<file path="src/rtl/cmp_bist_pkg.sv">
// -----------------------------------------------------------------------------
// cmp_bist_pkg
// Shared definitions for the comparator built-in self-test:
//   - state_t    : FSM state encoding (IDLE, DRIVE, CHECK, DONE)
//   - lfsr_taps  : maximal-length Fibonacci tap masks for widths 4..32
//   - cmp_ref    : reference comparison returning {eq,gt,lt}
// -----------------------------------------------------------------------------
package cmp_bist_pkg;

    typedef enum logic [1:0] {
        ST_IDLE  = 2'd0,
        ST_DRIVE = 2'd1,
        ST_CHECK = 2'd2,
        ST_DONE  = 2'd3
    } state_t;

    localparam int LFSR_W_MIN = 4;
    localparam int LFSR_W_MAX = 32;

    // Mask with a single bit set for polynomial term x^n (bit n-1).
    function automatic logic [31:0] tap(input int n);
        return 32'h1 << (n - 1);
    endfunction

    // Tap mask for a W-bit maximal-length LFSR; feedback is the XOR of the
    // masked state bits. Unsupported widths return 0.
    function automatic logic [31:0] lfsr_taps(input int w);
        logic [31:0] m;
        m = '0;
        case (w)
            4:  m = tap(4)  | tap(3);
            5:  m = tap(5)  | tap(3);
            6:  m = tap(6)  | tap(5);
            7:  m = tap(7)  | tap(6);
            8:  m = tap(8)  | tap(6)  | tap(5)  | tap(4);
            9:  m = tap(9)  | tap(5);
            10: m = tap(10) | tap(7);
            11: m = tap(11) | tap(9);
            12: m = tap(12) | tap(6)  | tap(4)  | tap(1);
            13: m = tap(13) | tap(4)  | tap(3)  | tap(1);
            14: m = tap(14) | tap(5)  | tap(3)  | tap(1);
            15: m = tap(15) | tap(14);
            16: m = tap(16) | tap(15) | tap(13) | tap(4);
            17: m = tap(17) | tap(14);
            18: m = tap(18) | tap(11);
            19: m = tap(19) | tap(6)  | tap(2)  | tap(1);
            20: m = tap(20) | tap(17);
            21: m = tap(21) | tap(19);
            22: m = tap(22) | tap(21);
            23: m = tap(23) | tap(18);
            24: m = tap(24) | tap(23) | tap(22) | tap(17);
            25: m = tap(25) | tap(22);
            26: m = tap(26) | tap(6)  | tap(2)  | tap(1);
            27: m = tap(27) | tap(5)  | tap(2)  | tap(1);
            28: m = tap(28) | tap(25);
            29: m = tap(29) | tap(27);
            30: m = tap(30) | tap(6)  | tap(4)  | tap(1);
            31: m = tap(31) | tap(28);
            32: m = tap(32) | tap(22) | tap(2)  | tap(1);
            default: m = '0;
        endcase
        return m;
    endfunction

    // Unsigned reference compare; callers zero-extend operands to 16 bits.
    function automatic logic [2:0] cmp_ref(input logic [15:0] a, input logic [15:0] b);
        return {a == b, a > b, a < b};
    endfunction

endpackage

</file>
<file path="src/rtl/cmp_bist_lfsr.sv">
// -----------------------------------------------------------------------------
// cmp_bist_lfsr
// Fibonacci left-shift LFSR used as the vector source.
// Ports:
//   clk   in   clock, rising edge
//   rst_n in   synchronous active-low reset (state cleared to 0)
//   load  in   load SEED (0 is replaced by 1)
//   step  in   advance one position: {state[W-2:0], feedback}
//   state out  current LFSR contents (registered)
// -----------------------------------------------------------------------------
module cmp_bist_lfsr
    import cmp_bist_pkg::*;
#(
    parameter int           W    = 10,
    parameter logic [W-1:0] SEED = {{(W-1){1'b0}}, 1'b1}
) (
    input  logic         clk,
    input  logic         rst_n,
    input  logic         load,
    input  logic         step,
    output logic [W-1:0] state
);

    localparam logic [W-1:0] TAPS     = W'(lfsr_taps(W));
    // An all-zero state would lock the LFSR, so a zero seed becomes 1.
    localparam logic [W-1:0] SEED_EFF = (SEED == '0) ? {{(W-1){1'b0}}, 1'b1} : SEED;

    logic [W-1:0] r_state;
    logic         w_fb;

    assign w_fb = ^(r_state & TAPS);

    // NOTE: clocked state uses non-blocking assignments so every register
    // samples pre-edge values regardless of block ordering.
    always_ff @(posedge clk) begin
        if (!rst_n) begin
            r_state <= '0;
        end else if (load) begin
            r_state <= SEED_EFF;
        end else if (step) begin
            r_state <= {r_state[W-2:0], w_fb};
        end
    end

    assign state = r_state;

endmodule

</file>
<file path="src/rtl/cmp_bist.sv">
// -----------------------------------------------------------------------------
// cmp_bist
// Built-in self-test driver/monitor for a combinational comparator. Operands
// come from an LFSR; returned flags are checked against a reference compare.
// Optional feature macro: CMP_BIST_FAIL_LOG_EN (captures first failing vector;
// when undefined, fail_* are tied to 0).
// Ports:
//   clk, rst_n                    clock, synchronous active-low reset
//   start                         run request, sampled only in IDLE
//   A, B                          operands to the comparator (registered)
//   aequalsb/agreaterb/alesserb   comparator flags
//   busy, done, pass              run status (done is a one-cycle pulse)
//   err_count, vec_idx            failing-vector count, current vector index
//   fail_a, fail_b, fail_flags    first failing vector, flags as {eq,gt,lt}
// -----------------------------------------------------------------------------
module cmp_bist
    import cmp_bist_pkg::*;
#(
    parameter int                SIZE        = 5,
    parameter int                NUM_VECTORS = 10,
    parameter logic [2*SIZE-1:0] SEED        = {{(2*SIZE-1){1'b0}}, 1'b1}
) (
    input  logic                               clk,
    input  logic                               rst_n,
    input  logic                               start,
    output logic [SIZE-1:0]                    A,
    output logic [SIZE-1:0]                    B,
    input  logic                               aequalsb,
    input  logic                               agreaterb,
    input  logic                               alesserb,
    output logic                               busy,
    output logic                               done,
    output logic                               pass,
    output logic [$clog2(NUM_VECTORS+1)-1:0]   err_count,
    output logic [$clog2(NUM_VECTORS+1)-1:0]   vec_idx,
    output logic [SIZE-1:0]                    fail_a,
    output logic [SIZE-1:0]                    fail_b,
    output logic [2:0]                         fail_flags
);

    localparam int           W        = 2 * SIZE;
    localparam int           CW       = $clog2(NUM_VECTORS + 1);
    localparam logic [CW-1:0] LAST_IDX = CW'(NUM_VECTORS - 1);

    state_t        r_state;
    logic          r_busy;
    logic          r_done;
    logic          r_pass;
    logic [CW-1:0] r_err_count;
    logic [CW-1:0] r_vec_idx;

    logic          w_load;
    logic          w_step;
    logic [W-1:0]  w_lfsr;
    logic [2:0]    w_flags;
    logic [2:0]    w_ref;
    logic          w_fail;
    logic [CW-1:0] w_err_next;

    assign w_load = (r_state == ST_IDLE) && start;
    assign w_step = (r_state == ST_CHECK) && (r_vec_idx < LAST_IDX);

    cmp_bist_lfsr #(
        .W    (W),
        .SEED (SEED)
    ) u_lfsr (
        .clk   (clk),
        .rst_n (rst_n),
        .load  (w_load),
        .step  (w_step),
        .state (w_lfsr)
    );

    // Operands are the LFSR register halves, so they are registered and
    // change exactly when the LFSR is loaded or stepped.
    assign A = w_lfsr[W-1:SIZE];
    assign B = w_lfsr[SIZE-1:0];

    // Any bit differing from the reference fails, which also catches
    // all-zero and multi-hot flag patterns.
    assign w_flags    = {aequalsb, agreaterb, alesserb};
    assign w_ref      = cmp_ref(16'(A), 16'(B));
    assign w_fail     = (r_state == ST_CHECK) && (w_flags != w_ref);
    assign w_err_next = r_err_count + CW'(w_fail);

    always_ff @(posedge clk) begin
        if (!rst_n) begin
            r_state     <= ST_IDLE;
            r_busy      <= 1'b0;
            r_done      <= 1'b0;
            r_pass      <= 1'b0;
            r_err_count <= '0;
            r_vec_idx   <= '0;
        end else begin
            r_done <= 1'b0;
            case (r_state)
                ST_IDLE: begin
                    if (start) begin
                        r_state     <= ST_DRIVE;
                        r_busy      <= 1'b1;
                        r_pass      <= 1'b0;
                        r_err_count <= '0;
                        r_vec_idx   <= '0;
                    end
                end
                ST_DRIVE: begin
                    r_state <= ST_CHECK;
                end
                ST_CHECK: begin
                    r_err_count <= w_err_next;
                    if (r_vec_idx < LAST_IDX) begin
                        r_state   <= ST_DRIVE;
                        r_vec_idx <= r_vec_idx + CW'(1);
                    end else begin
                        // Pass must include the verdict of this final check.
                        r_state <= ST_DONE;
                        r_done  <= 1'b1;
                        r_pass  <= (w_err_next == '0);
                    end
                end
                ST_DONE: begin
                    r_state <= ST_IDLE;
                    r_busy  <= 1'b0;
                end
                default: begin
                    r_state <= ST_IDLE;
                end
            endcase
        end
    end

    assign busy      = r_busy;
    assign done      = r_done;
    assign pass      = r_pass;
    assign err_count = r_err_count;
    assign vec_idx   = r_vec_idx;

`ifdef CMP_BIST_FAIL_LOG_EN
    logic [SIZE-1:0] r_fail_a;
    logic [SIZE-1:0] r_fail_b;
    logic [2:0]      r_fail_flags;

    // A zero error count before this check identifies the first failure.
    always_ff @(posedge clk) begin
        if (!rst_n || w_load) begin
            r_fail_a     <= '0;
            r_fail_b     <= '0;
            r_fail_flags <= '0;
        end else if (w_fail && (r_err_count == '0)) begin
            r_fail_a     <= A;
            r_fail_b     <= B;
            r_fail_flags <= w_flags;
        end
    end

    assign fail_a     = r_fail_a;
    assign fail_b     = r_fail_b;
    assign fail_flags = r_fail_flags;
`else
    assign fail_a     = '0;
    assign fail_b     = '0;
    assign fail_flags = '0;
`endif

endmodule
</file>
<file path="config.mk">
export PLATFORM = asap7
export DESIGN_NAME = cmp_bist
export DESIGN_NICKNAME = d
export VERILOG_FILES = /design/src/rtl/cmp_bist_pkg.sv /design/src/rtl/cmp_bist_lfsr.sv /design/src/rtl/cmp_bist.sv
export SDC_FILE = /design/constraint.sdc
export NUM_CORES = 1
export LEC_CHECK = 0
export ABC_CLOCK_PERIOD_IN_PS = 430
export BUFFER_PORTS_ARGS = -buffer_cell BUFx2_ASAP7_75t_R
export CAP_MARGIN = 5
export CORE_MARGIN = 2
export CORE_UTILIZATION = 53
export CORNER = TC
export CTS_CLUSTER_SIZE = 25
export DETAILED_ROUTE_END_ITERATION = 6
export PLACE_DENSITY = 0.81
export SETUP_SLACK_MARGIN = 5.0
export SYNTH_ARGS = -nofsm -noshare
export SYNTH_HDL_FRONTEND = slang
export SYNTH_SLANG_ARGS = --single-unit
</file>
<file path="constraint.sdc">
# times in ps, capacitances in fF
create_clock -name clk -period 430 [get_ports clk]
set_input_delay 64.5 -clock clk [delete_from_list [all_inputs] [get_ports clk]]
set_output_delay 64.5 -clock clk [all_outputs]
set_load 2 [all_outputs]
</file>
======== Word level (Yosys, flattened, before mapping) ========
Index checks and enable logic that the tools add are counted.
word-level totals
  bits in registers ....................... 23
  input bits .............................. 6
  output and inout bits ................... 34
  word-level logic and storage cells ...... 52
cells by class
  add/sub/neg operators ................... 2
  order comparisons ....................... 3
  eq/ne operators ......................... 8
  multiplexer cells ....................... 15
  bitwise operators ....................... 1
  reductions and logical operators ........ 15
operator list
  kind                                                                    count
  4-bit case mux with 2 select lines                                      2
  10-bit XOR reduction                                                    1
  4-bit 2-to-1 mux                                                        2
  2-bit case mux with 4 select lines                                      1
  1-bit 2-to-1 mux                                                        6
  2-bit AND reduction                                                     3
  3-bit AND reduction                                                     2
  2-bit nonzero test                                                      3
  5-bit equality test                                                     1
  5-bit greater-than comparator                                           1
  5-bit less-than comparator                                              1
  4-bit by 1-bit adder with 4-bit output                                  1
  4-bit by 1-bit adder with 4-bit output (second input constant)          1
  2-bit equality test (second input constant)                             2
  4-bit logical NOT                                                       1
  4-bit less-than comparator (second input constant)                      1
  2-bit 2-to-1 mux                                                        2
  2-bit != test (second input constant)                                   2
  1-bit case mux with 2 select lines                                      2
  1-bit logical AND                                                       3
  3-bit != test                                                           1
  2-bit by 1-bit equality test with 1-bit output (second input constant)  1
  2-bit logical NOT                                                       1
  2-bit by 1-bit != test with 1-bit output (second input constant)        1
  other kinds (2)                                                         2

======== Logic depth before layout (Yosys ltp) ========
Gate-level depths: netlist (run 1).
  word-level depth ........................ 7
  depth in mapped cells ................... 8
  mapped depth without buffers ............ 8

======== By module ========
From an unflattened synthesis (run 1), not the netlist that was laid out.
second synthesis, totals
  cell total of the unflattened synthesis .. 190
  area total of the unflattened synthesis .. 22.089 µm²
modules (own cells, without submodules)
  module         times used  cells an instance  area an instance (µm²)  seq. area each (µm²)
  cmp_bist       1           144                15.965                  3.791
  cmp_bist_lfsr  1           46                 6.124                   2.916

======== Worst setup path after synthesis (run 1) ========
OpenSTA, ideal clock, no wires.
  path kind ............................... register to register
  start ................................... reg u_lfsr.r_state[3] (netlist: u_lfsr.state[3])
  end ..................................... reg r_err_count[3] (netlist: err_count[3])
  setup time .............................. 6.2 ps
  arrival ................................. 352.4 ps
  data required time ...................... 423.8 ps
  path slack .............................. 71.4 ps
  cell stages (with the launch flop) ...... 9
  buffers on the path ..................... 0
  period minus slack after synthesis ...... 358.6 ps
  cells stage by stage .................... DFFHQNx1 XOR2x2 AO221x2 OA31x2 OA211x2 AO21x2 OR5x1 OA211x2 OA31x2
on the way
  word-level cells in the longest chain between the ends .. 5
  elaborated cells between the ends (all ways) .. 7
  those cells by class .................... add/sub: 1; order compare: 2; eq/ne: 2; mux: 1; reduce/logical: 1
RTL lines
  item                                                RTL line             RTL
  from (decl)                                         cmp_bist_lfsr.sv:28  logic [W-1:0] r_state;
  from (signal assigned)                              cmp_bist_lfsr.sv:41  r_state <= {r_state[W-2:0], w_fb};
  5-bit less-than comparator (tied with other cells)  cmp_bist_pkg.sv:67   return {a == b, a > b, a < b};
  3-bit != test (*)                                   cmp_bist.sv:83       assign w_fail = (r_state == ST_CHECK) && (w_flags != w_ref);
  1-bit logical AND (*)                               cmp_bist.sv:83
  4-bit by 1-bit adder with 4-bit output (*)          cmp_bist.sv:84       assign w_err_next = r_err_count + CW'(w_fail);
  4-bit case mux with 2 select lines (*)              cmp_bist.sv:96       case (r_state)
  to (signal assigned)                                cmp_bist.sv:110      r_err_count <= w_err_next;
  to (decl)                                           cmp_bist.sv:49       logic [CW-1:0] r_err_count;
Every way passes the cells marked *; elsewhere a longest branch is shown, timed or not.
A chain may end at the register's enable or synchronous reset.

======== Final worst setup path (run 1) ========
Ends and elaborated chain as after synthesis.

==> run metrics, run 1 <==
maximum vdd drop 1590 uV; status completed; Cells after DPL 226; Setup TNS Final 0 ps; Num Clock Sinks 23; Final Core Density 65.5%; Leakage Power 20.3 nW; Area Growth Syn to Fin 13.8%; Critical Path Fanout Max 4; post-cts sizing count 0; vias in the first global route 1272; final-report max-slew violation count 0; largest net degree at the start of global routing 24; total power 0.122 mW; core box area 34.0 um^2; design area 22.3 um^2; first-pass GRT wire length around 600 um; root buf cell BUFx2; Die Y approximately 10 um; sequential area share after synthesis between 30% and 40%; area of the die approximately 100 um^2; RSZ-0062 raised after global routing false; CP Launch Type register; Synth top area share roughly a third; Via-to-Cell Ratio 6.19; yosys warns 1; Starting Density around 58%; setup violators final 0; Post-Layout Cell Count 230; # diodes 0; post-detailed-route count of antenna-violating nets 0; R2R Path Start u_lfsr.state[3]$_SDFFE_PP0P_; CP arrival about 420 ps; Clock Latency Late Sink approximately 49 ps; initial drt markers 21; share of cells above drive strength 1 around two fifths; Nets approximately 200; clock buffer depth 2; synth top area cells DFFHQNx1 (34%), OA211x2 (7.7%), BUFx2 (6.3%); worst-margin pin slew ~100 ps; I/O pin cnt 40; max cap viols 0; routed length per instance between 1.5 and 2 um; Post-CTS Setup Inserts 0; syn_area_per_cell around 0.12 um^2; Synth area leader DFFHQNx1; critical path class register to register; CTS HTree Levels 1; Yosys cell types 31; Num CTS Buffers 3; Async SR Flop Fraction 0%; Crit. End Element register; final clock skew between 4 and 5 ps; wirelength, routed between 300 and 400 um; Post-Synthesis Cells between 150 and 200; Hold Crit Class input pin to register; Rows 21; Pre-antenna DRT Iters 3; predominant post-synthesis flop cell DFFHQNx1; Tcrit/Tclk final between 80 and 90%; hold_sp rst_n; via count ~1400; Placer Congestion 0.511; total track usage around 4.7%; #FFs+latches synth 23; final hold vios 0; drt drc 0; CP required between 400 and 500 ps; Cell Area, Placed 22.0 um^2; hold buffers post-CTS 0; I/O Buffers 26; Detail Placement HPWL around 320 um; crit path from u_lfsr.state[3]$_SDFFE_PP0P_; min Tclk post-route around 370 ps; Synth Cell Area slightly below 20 um^2; die width roughly 10 um; CTS clk-pin slew, worst paths 39 ps; CTS tree built; fmax 2.69 GHz; Overflow after GRT 0; headroom to the max-slew limit approximately 67%; Power Dens Cells 5490 nW/um^2
[layer usage]
metal / vias to the layer above / wire (um) / GRT usage, %
M7: - / 0 / 0
M6: 0 / 0 / 0
M5: 0 / 16 / 1.74
M4: 25 / 44 / 2.45
M3: 91 / 175 / 8.43
M2: 734 / 152 / 10.2
M1: 574 / - / -
[worst paths after layout]
path,endpoint,slack (ps),cells after the start
setup / recovery,err_count[3]$_SDFFE_PN0P_,58,8
hold / removal,u_lfsr.state[0]$_SDFFE_PN0P_,42,2
setup reg to reg,err_count[3]$_SDFFE_PN0P_,58,8
hold reg to reg,pass$_SDFFE_PN0P_,68,2
[area by class of cell]
cell class,instances,area (um^2)
clock buffer,4,0.292
fill,195,11.7
inverter,28,1.24
multi-input combinational,94,10.3
sequential,23,6.71
tap,42,1.22
tie,13,0.569
timing repair buffer,26,1.90
[power by group]
group	leakage [nW]	switching [mW]	total [mW]	internal [mW]
registers	5.08	0.00250	0.0679	0.0654
clock network	0.273	0.0191	0.0287	0.00953
logic	15.0	0.0140	0.0256	0.0116
total	20.3	0.0356	0.122	0.0865
[cell usage after synthesis (2+ instances only)]
cell type   n
INVx1      27
DFFHQNx1   23
BUFx2      17
NAND2x1    14
OA211x2    13
OA21x2     11
AND2x2      6
AND4x1      6
NOR2x1      6
AND3x1      4
OAI21x1     4
OR2x2       4
AO21x1      3
OA31x2      3
XOR2x2      3
AOI211x1    2
AOI21x1     2
OR3x1       2
[registers in the layout (all words and copies together), names as in the netlist]
register / cells
done: 1
u_lfsr.state: 10
vec_idx: 4
r_state: 2
busy: 1
err_count: 4
pass: 1
[worst max-delay path, stage by stage, from the launching register on]
cell	delay, ps
DFFHQNx1	74
XOR2x2	33
AO221x2	42
OA31x2	26
OA211x2	36
AO21x2	33
OR5x1	63
OA211x2	41
OA31x2	24
[cell families after synthesis]
| kind of cell | count (synthesis) | share of synthesized area [%] |
|---|---|---|
| xor+xnor | 4 | 3.28 |
| flops | 23 | 34.3 |
| fa+ha+maj | 1 | 0.671 |
| other cells | 1 | 0.224 |
| simple gates | 45 | 21.2 |
| buf+inv | 45 | 12.7 |
| compound gates | 44 | 27.6 |
[per-stage QoR]
| step | hold WS, ps | setup slack (ps) |
|---|---|---|
| 4_1_cts | 42.0 | 57.8 |
| 3_5_place_dp | 69.7 | 62.9 |
| 2_1_floorplan | 68.9 | 71.4 |
| 3_3_place_gp | 68.1 | 67.2 |
| 5_1_grt | 40.7 | 53.0 |
| 6_report | 42.1 | 57.6 |
[cell usage in the layout (no fill, tap or decap), types with 6 or more instances in the layout]
cell type and instances:
AND4x1 6, NOR2x1 6, OA21x2 11, DFFHQNx1 23, BUFx2 30, AND2x2 6, OA211x2 13, NAND2x1 14
TIELOx1 13, INVx1 27
No activity file was read; power rests on OpenSTA's default activity.
==> run 2, diff against run 1 <==
- ABC_AREA: unset -> 1
- PLACE_DENSITY: 0.81 -> 0.79
==> run 2 against run 1 <==
  * Total power up 17%
  * Worst hold slack worse by 0.75 ps
  * First-iteration DRC count rose to 3.0 times the previous value
  * Fmax up 6.5%
  * Sequential cell count unchanged
  * Count of clock-buffer cells in the layout unchanged
==> run metrics, run 2 <==
status completed; syn_area_per_cell between 0.1 and 0.15 um^2; Pre-antenna DRT Iters 2; Setup TNS Final 0 ps; Critical Path Fanout Max 5; Leakage Power about 25 nW; headroom to the max-slew limit about four fifths; # diodes 0; most used cell, CP NAND2x1; final-report max-slew violation count 0; root buf cell BUFx2; Post-Synthesis Cells around 200; first-pass GRT wire length around 670 um; Starting Density 55.1%; CTS clk-pin slew, worst paths about 42 ps; clock buffer depth 2; CTS HTree Levels 1; vias in the first global route approximately 1500; routed length per instance between 1 and 1.5 um; count leader, synth INVx1; max cap viols 0; max FFs per register 10; synth top area cells DFFHQNx1 (29%), OA21x2 (10%), NOR2x1 (6.0%); Register-to-Register Path Depth 11; Rows 24; CP Launch Type register; post-cts sizing count 0; Slowest-stage cell, CP DFFHQNx1; CP arrival about 390 ps; RSZ-0062 raised after global routing false; Crit. End Element register; setup violators final 0; #FFs+latches synth 23; Placer Congestion approximately 0.54; Async SR Flop Fraction 0%; share of cells above drive strength 1 39.7%; fmax around 2.9 GHz; design area 26.7 um^2; CTS tree built; Commonest cells post-synth INVx1 (24), DFFHQNx1 (23), OA21x2 (23), NOR2x1 (16); drt drc 0; I/O Buffers 26; GR peak layer M2; final hold vios 0; Die Y approximately 11 um; die width around 11 um; worst path cell trace XOR2x1, NOR2x2, INVx2, OAI21x1, NAND3x1, NAND2x1, AOI21x1, NAND2x1, XOR2x2, AO21x1, AND2x4; core box area 42.7 um^2; Yosys cell types 30; Post-CTS Setup Inserts 0; commonest non-fill, non-tap cells in the layout BUFx2 (29), INVx1 (24), OA21x2 (23), DFFHQNx1 (23), NOR2x1 (16); M4 GRT Util 2.26%; sequential area share after synthesis 28.5%; via count 1561; Synth area leader DFFHQNx1; total track usage under 10%; worst hold path depth 2; min Tclk post-route approximately 350 ps; Num Clock Sinks 23; maximum vdd drop approximately 1200 uV; Cell Area, Placed approximately 26 um^2; CP required 469 ps; GR Layer Usage M2 9.44%; Power Dens Cells ~5400 nW/um^2; Overflow after GRT 0; I/O pin cnt 40; predominant post-synthesis flop cell DFFHQNx1; Area Growth Syn to Fin 13.4%; wirelength, routed 407 um; critical path class register to register; initial drt markers between 60 and 70; Top delay family on crit path simple AND/OR/NAND/NOR gates; Nets 231; area of the die between 100 and 150 um^2; yosys warns 1; Hold Crit Class input pin to register; Detail Placement HPWL roughly 350 um; worst path buffer plus inverter count 1; post-detailed-route count of antenna-violating nets 0; Synth Cell Area 23.5 um^2; most common cell after layout, fill and taps aside BUFx2; slowest stage delay, CP around 82 ps; Synth top area share between 20% and 30%; final hold slack ~41 ps; worst-margin pin slew a little under 70 ps; Num CTS Buffers 3; final clock skew approximately 5.6 ps; Tcrit/Tclk final between 80% and 90%; largest net degree at the start of global routing 14; hold buffers post-CTS 0; M3 GRT Util 8.80%; Via-to-Cell Ratio roughly 5.7; Worst path depth 11; Clock Latency Late Sink between 40 and 50 ps
-- run 2: kinds of logic (layout without fill, tap and decap cells) --
logic type      after synthesis  in the layout  synth area share [%]
simple gates                 58             58                  26.4
buf+inv                      50             65                  12.2
xor+xnor                     12             12                  8.44
flops                        23             23                  28.5
other cells                   1             13                 0.186
compound gates               53             53                  24.3
-- run 2: worst paths after layout --
kind	slack [ps]	to	from
max	80	err_count[1]$_SDFFE_PN0P_	u_lfsr.state[9]$_SDFFE_PP0P_
min	41	vec_idx[2]$_SDFFE_PN0P_	rst_n
max reg2reg	80	err_count[1]$_SDFFE_PN0P_	u_lfsr.state[9]$_SDFFE_PP0P_
min reg2reg	62	pass$_SDFFE_PN0P_	pass$_SDFFE_PN0P_
-- run 2: layout make-up --
class                   instances  area, um^2
well taps                      48        1.40
flip-flops and latches         23        6.71
fillers                       253        16.0
repair buffers                 26        1.90
inverters                      35        1.76
multi-input cells             123        13.9
tie cells                      13       0.569
clock buffers                   4       0.423
-- run 2: metrics by stage --
stage	instances	setup WS [ps]	util (%)	power (mW)
detailed placement	268	83.0	61.4	0.110
floorplan	209	98.7	-	0.106
global route	272	65.4	62.4	0.148
global placement	268	91.0	61.4	0.110
finish	272	80.3	62.4	0.143
CTS	272	77.5	62.4	0.144
-- run 2: report_power, final --
| part | internal, mW | switching (mW) |
|---|---|---|
| sequential | 0.0652 | 0.00251 |
| combinational | 0.0153 | 0.0236 |
| clock | 0.0170 | 0.0197 |
| total | 0.0974 | 0.0458 |
-- run 2: per-layer routing --
metal  routed length [um]  vias to the layer above
M1                      -                      643
M2                    160                      815
M3                    191                       78
M4                     40                       25
M5                     14                        0
M6                      0                        0
M7                      0                        -
==> run 3, diff against run 2 <==
- ABC_CLOCK_PERIOD_IN_PS: 430 -> 295
- CORE_UTILIZATION: 53 -> 50
- PLACE_DENSITY: 0.79 -> 0.78
- clock period: 430 -> 295 ps (I/O delays scaled with it)
==> run 3 against run 2 <==
  * The flow now finishes with violations (negative setup slack)
  * Total power is 54% higher
  * Clock skew is 1.0 ps lower
  * Register-to-register slack worse by 110 ps
==> run metrics, run 3 (synthesized netlist as in run 2, its figures left out) <==
status finished with violations; failing checks negative setup slack; Num CTS Buffers 3; slowest stage delay, CP roughly 71 ps; R2R Path Start u_lfsr.state[4]$_SDFFE_PP0P_; # diodes 0; total power about 0.22 mW; critical path class register to register; CP required ~330 ps; most common cell after layout, fill and taps aside BUFx2; die width ~11 um; Via-to-Cell Ratio approximately 5.6; CP Launch Type register; Crit. End Element register; pre-CTS setup slack -33.0 ps; RR Endpoint pass$_SDFFE_PN0P_; most used cell, CP AOI21x1; largest net degree at the start of global routing 14; Sw Ratio a little under a third; drt drc 0; worst setup margin -34.2 ps; fmax 3.04 GHz; worst path cell trace BUFx3, INVx2, NOR2x1, AOI21x1, INVx1, AOI21x1, NAND2x1, AOI21x1, AOI21x1, NAND2x1, XOR2x2, NOR2x1, NAND2x1, OAI21x1; min Tclk post-route roughly 330 ps; worst path buffer plus inverter count 3; Placer Congestion 0.530; Clock Power Share between 20 and 25%; area of the die around 120 um^2; share of cells above drive strength 1 between 40% and 50%; Tcrit/Tclk final 112%; Num Clock Sinks 23; final-report max-slew violation count 0; first-pass GRT wire length between 600 and 700 um; combinational share of power 30.9%; RSZ-0062 raised after global routing true; Rows 24; maximum vdd drop 1740 uV; Leakage Power ~30 nW; setup violators final 5; commonest non-fill, non-tap cells in the layout BUFx2 (29), BUFx3 (25), INVx1 (24); CP arrival 367 ps; Power Dens Cells around 7600 nW/um^2; clock buffer depth 2; I/O pin cnt 40; Pre-antenna DRT Iters 2; core box area roughly 44 um^2; Sequential Power Share 44.5%; worst-margin pin slew between 60 and 70 ps; Nets approximately 260; Fill cells between 200 and 300; vias in the first global route 1573; via count 1655; Starting Density 53.3%; CTS tree built; final clock skew between 4 and 5 ps; Hold Crit Class input pin to register; max cap viols 0; Top delay family on crit path compound AO/OA/AOI/OAI gates; initial drt markers 40; Die Y 10.9 um; Cell Int Power approximately 0.15 mW; Critical Path Fanout Max 3; total track usage about 4.5%; final hold vios 0; hold buffers post-CTS 0; worst hold path depth 2; Slowest-stage cell, CP DFFHQNx1; wirelength, routed between 400 and 500 um; Hold Path End vec_idx[2]$_SDFFE_PN0P_; I/O Buffers 26; Register-to-Register Path Depth 14; hold_sp rst_n; CTS clk-pin slew, worst paths around 42 ps; Detail Placement HPWL 367 um; routed length per instance between 1 and 1.5 um; NetSw about 0.070 mW; Setup TNS Final -151 ps; CTS HTree Levels 1; Clock Latency Late Sink approximately 50 ps; Area Growth Syn to Fin 23.6%; Overflow after GRT 0; root buf cell BUFx2; R2R setup slack -34 ps; headroom to the max-slew limit between 70% and 80%; max FFs per register 10; post-detailed-route count of antenna-violating nets 0
[run 3: changes by cell type in the layout (fill, tap and decap cells not counted)]
cell	before	now
BUFx6f	0	1
NOR2x2	4	5
NOR2x1	16	15
BUFx3	0	25
[run 3: what timing repair did]
action / in CTS / in global routing
gates resized for setup: 1 / 0
pin swaps: 10 / 9
setup buffers: 2 / 1
cloned: 0 / 0
setup endpoints to repair: 5 / 5
[run 3: final cells by class]
cell class,instances,area (um^2),area share [%]
well taps,48,1.40,4.82
tie cells,13,0.569,1.96
repair buffers,52,4.23,14.6
flip-flops and latches,23,6.71,23.1
inverters,35,1.76,6.07
clock buffers,4,0.423,1.46
multi-input cells,123,14.0,48.0
[run 3: worst max path at each step]
stage / startpoint / to / slack [ps] / cells after the start
3_3_place_gp: u_lfsr.state[4]$_SDFFE_PP0P_ / pass$_SDFFE_PN0P_ / -29 / 12
5_1_grt: u_lfsr.state[9]$_SDFFE_PP0P_ / err_count[1]$_SDFFE_PN0P_ / -48 / 11
2_1_floorplan: u_lfsr.state[9]$_SDFFE_PP0P_ / err_count[1]$_SDFFE_PN0P_ / -34 / 11
4_1_cts: u_lfsr.state[4]$_SDFFE_PP0P_ / err_count[1]$_SDFFE_PN0P_ / -35 / 11
6_report: u_lfsr.state[4]$_SDFFE_PP0P_ / pass$_SDFFE_PN0P_ / -34 / 14
3_5_place_dp: u_lfsr.state[4]$_SDFFE_PP0P_ / err_count[1]$_SDFFE_PN0P_ / -33 / 11
[run 3: power groups by stage]
stage	Sequential, mW	Clock (mW)	Combinational [mW]
detailed placement	0.102	0	0.0672
floorplan	0.103	0	0.0525
CTS	0.0981	0.0543	0.0681
global placement	0.102	0	0.0670
global route	0.0982	0.0572	0.0715
finish	0.0981	0.0543	0.0680
[run 3: per-stage QoR]
stage	hold WS, ps	util (%)	std cells	area, um^2
final	20.7	65.9	298	29.0
after global routing	20.8	65.9	298	29.0
after CTS	20.5	65.7	297	29.0
after detailed placement	63.9	64.2	291	28.3
after global placement	64.2	64.2	291	28.3
after floorplan	61.9	-	209	24.0
[run 3: per-layer routing]
metal	global-route usage [%]	vias up	routed length, um
M5	1.74	0	17
M7	0	-	0
M6	0	0	0
M2	9.47	856	169
M3	9.03	75	210
M1	-	695	-
M4	1.39	29	30
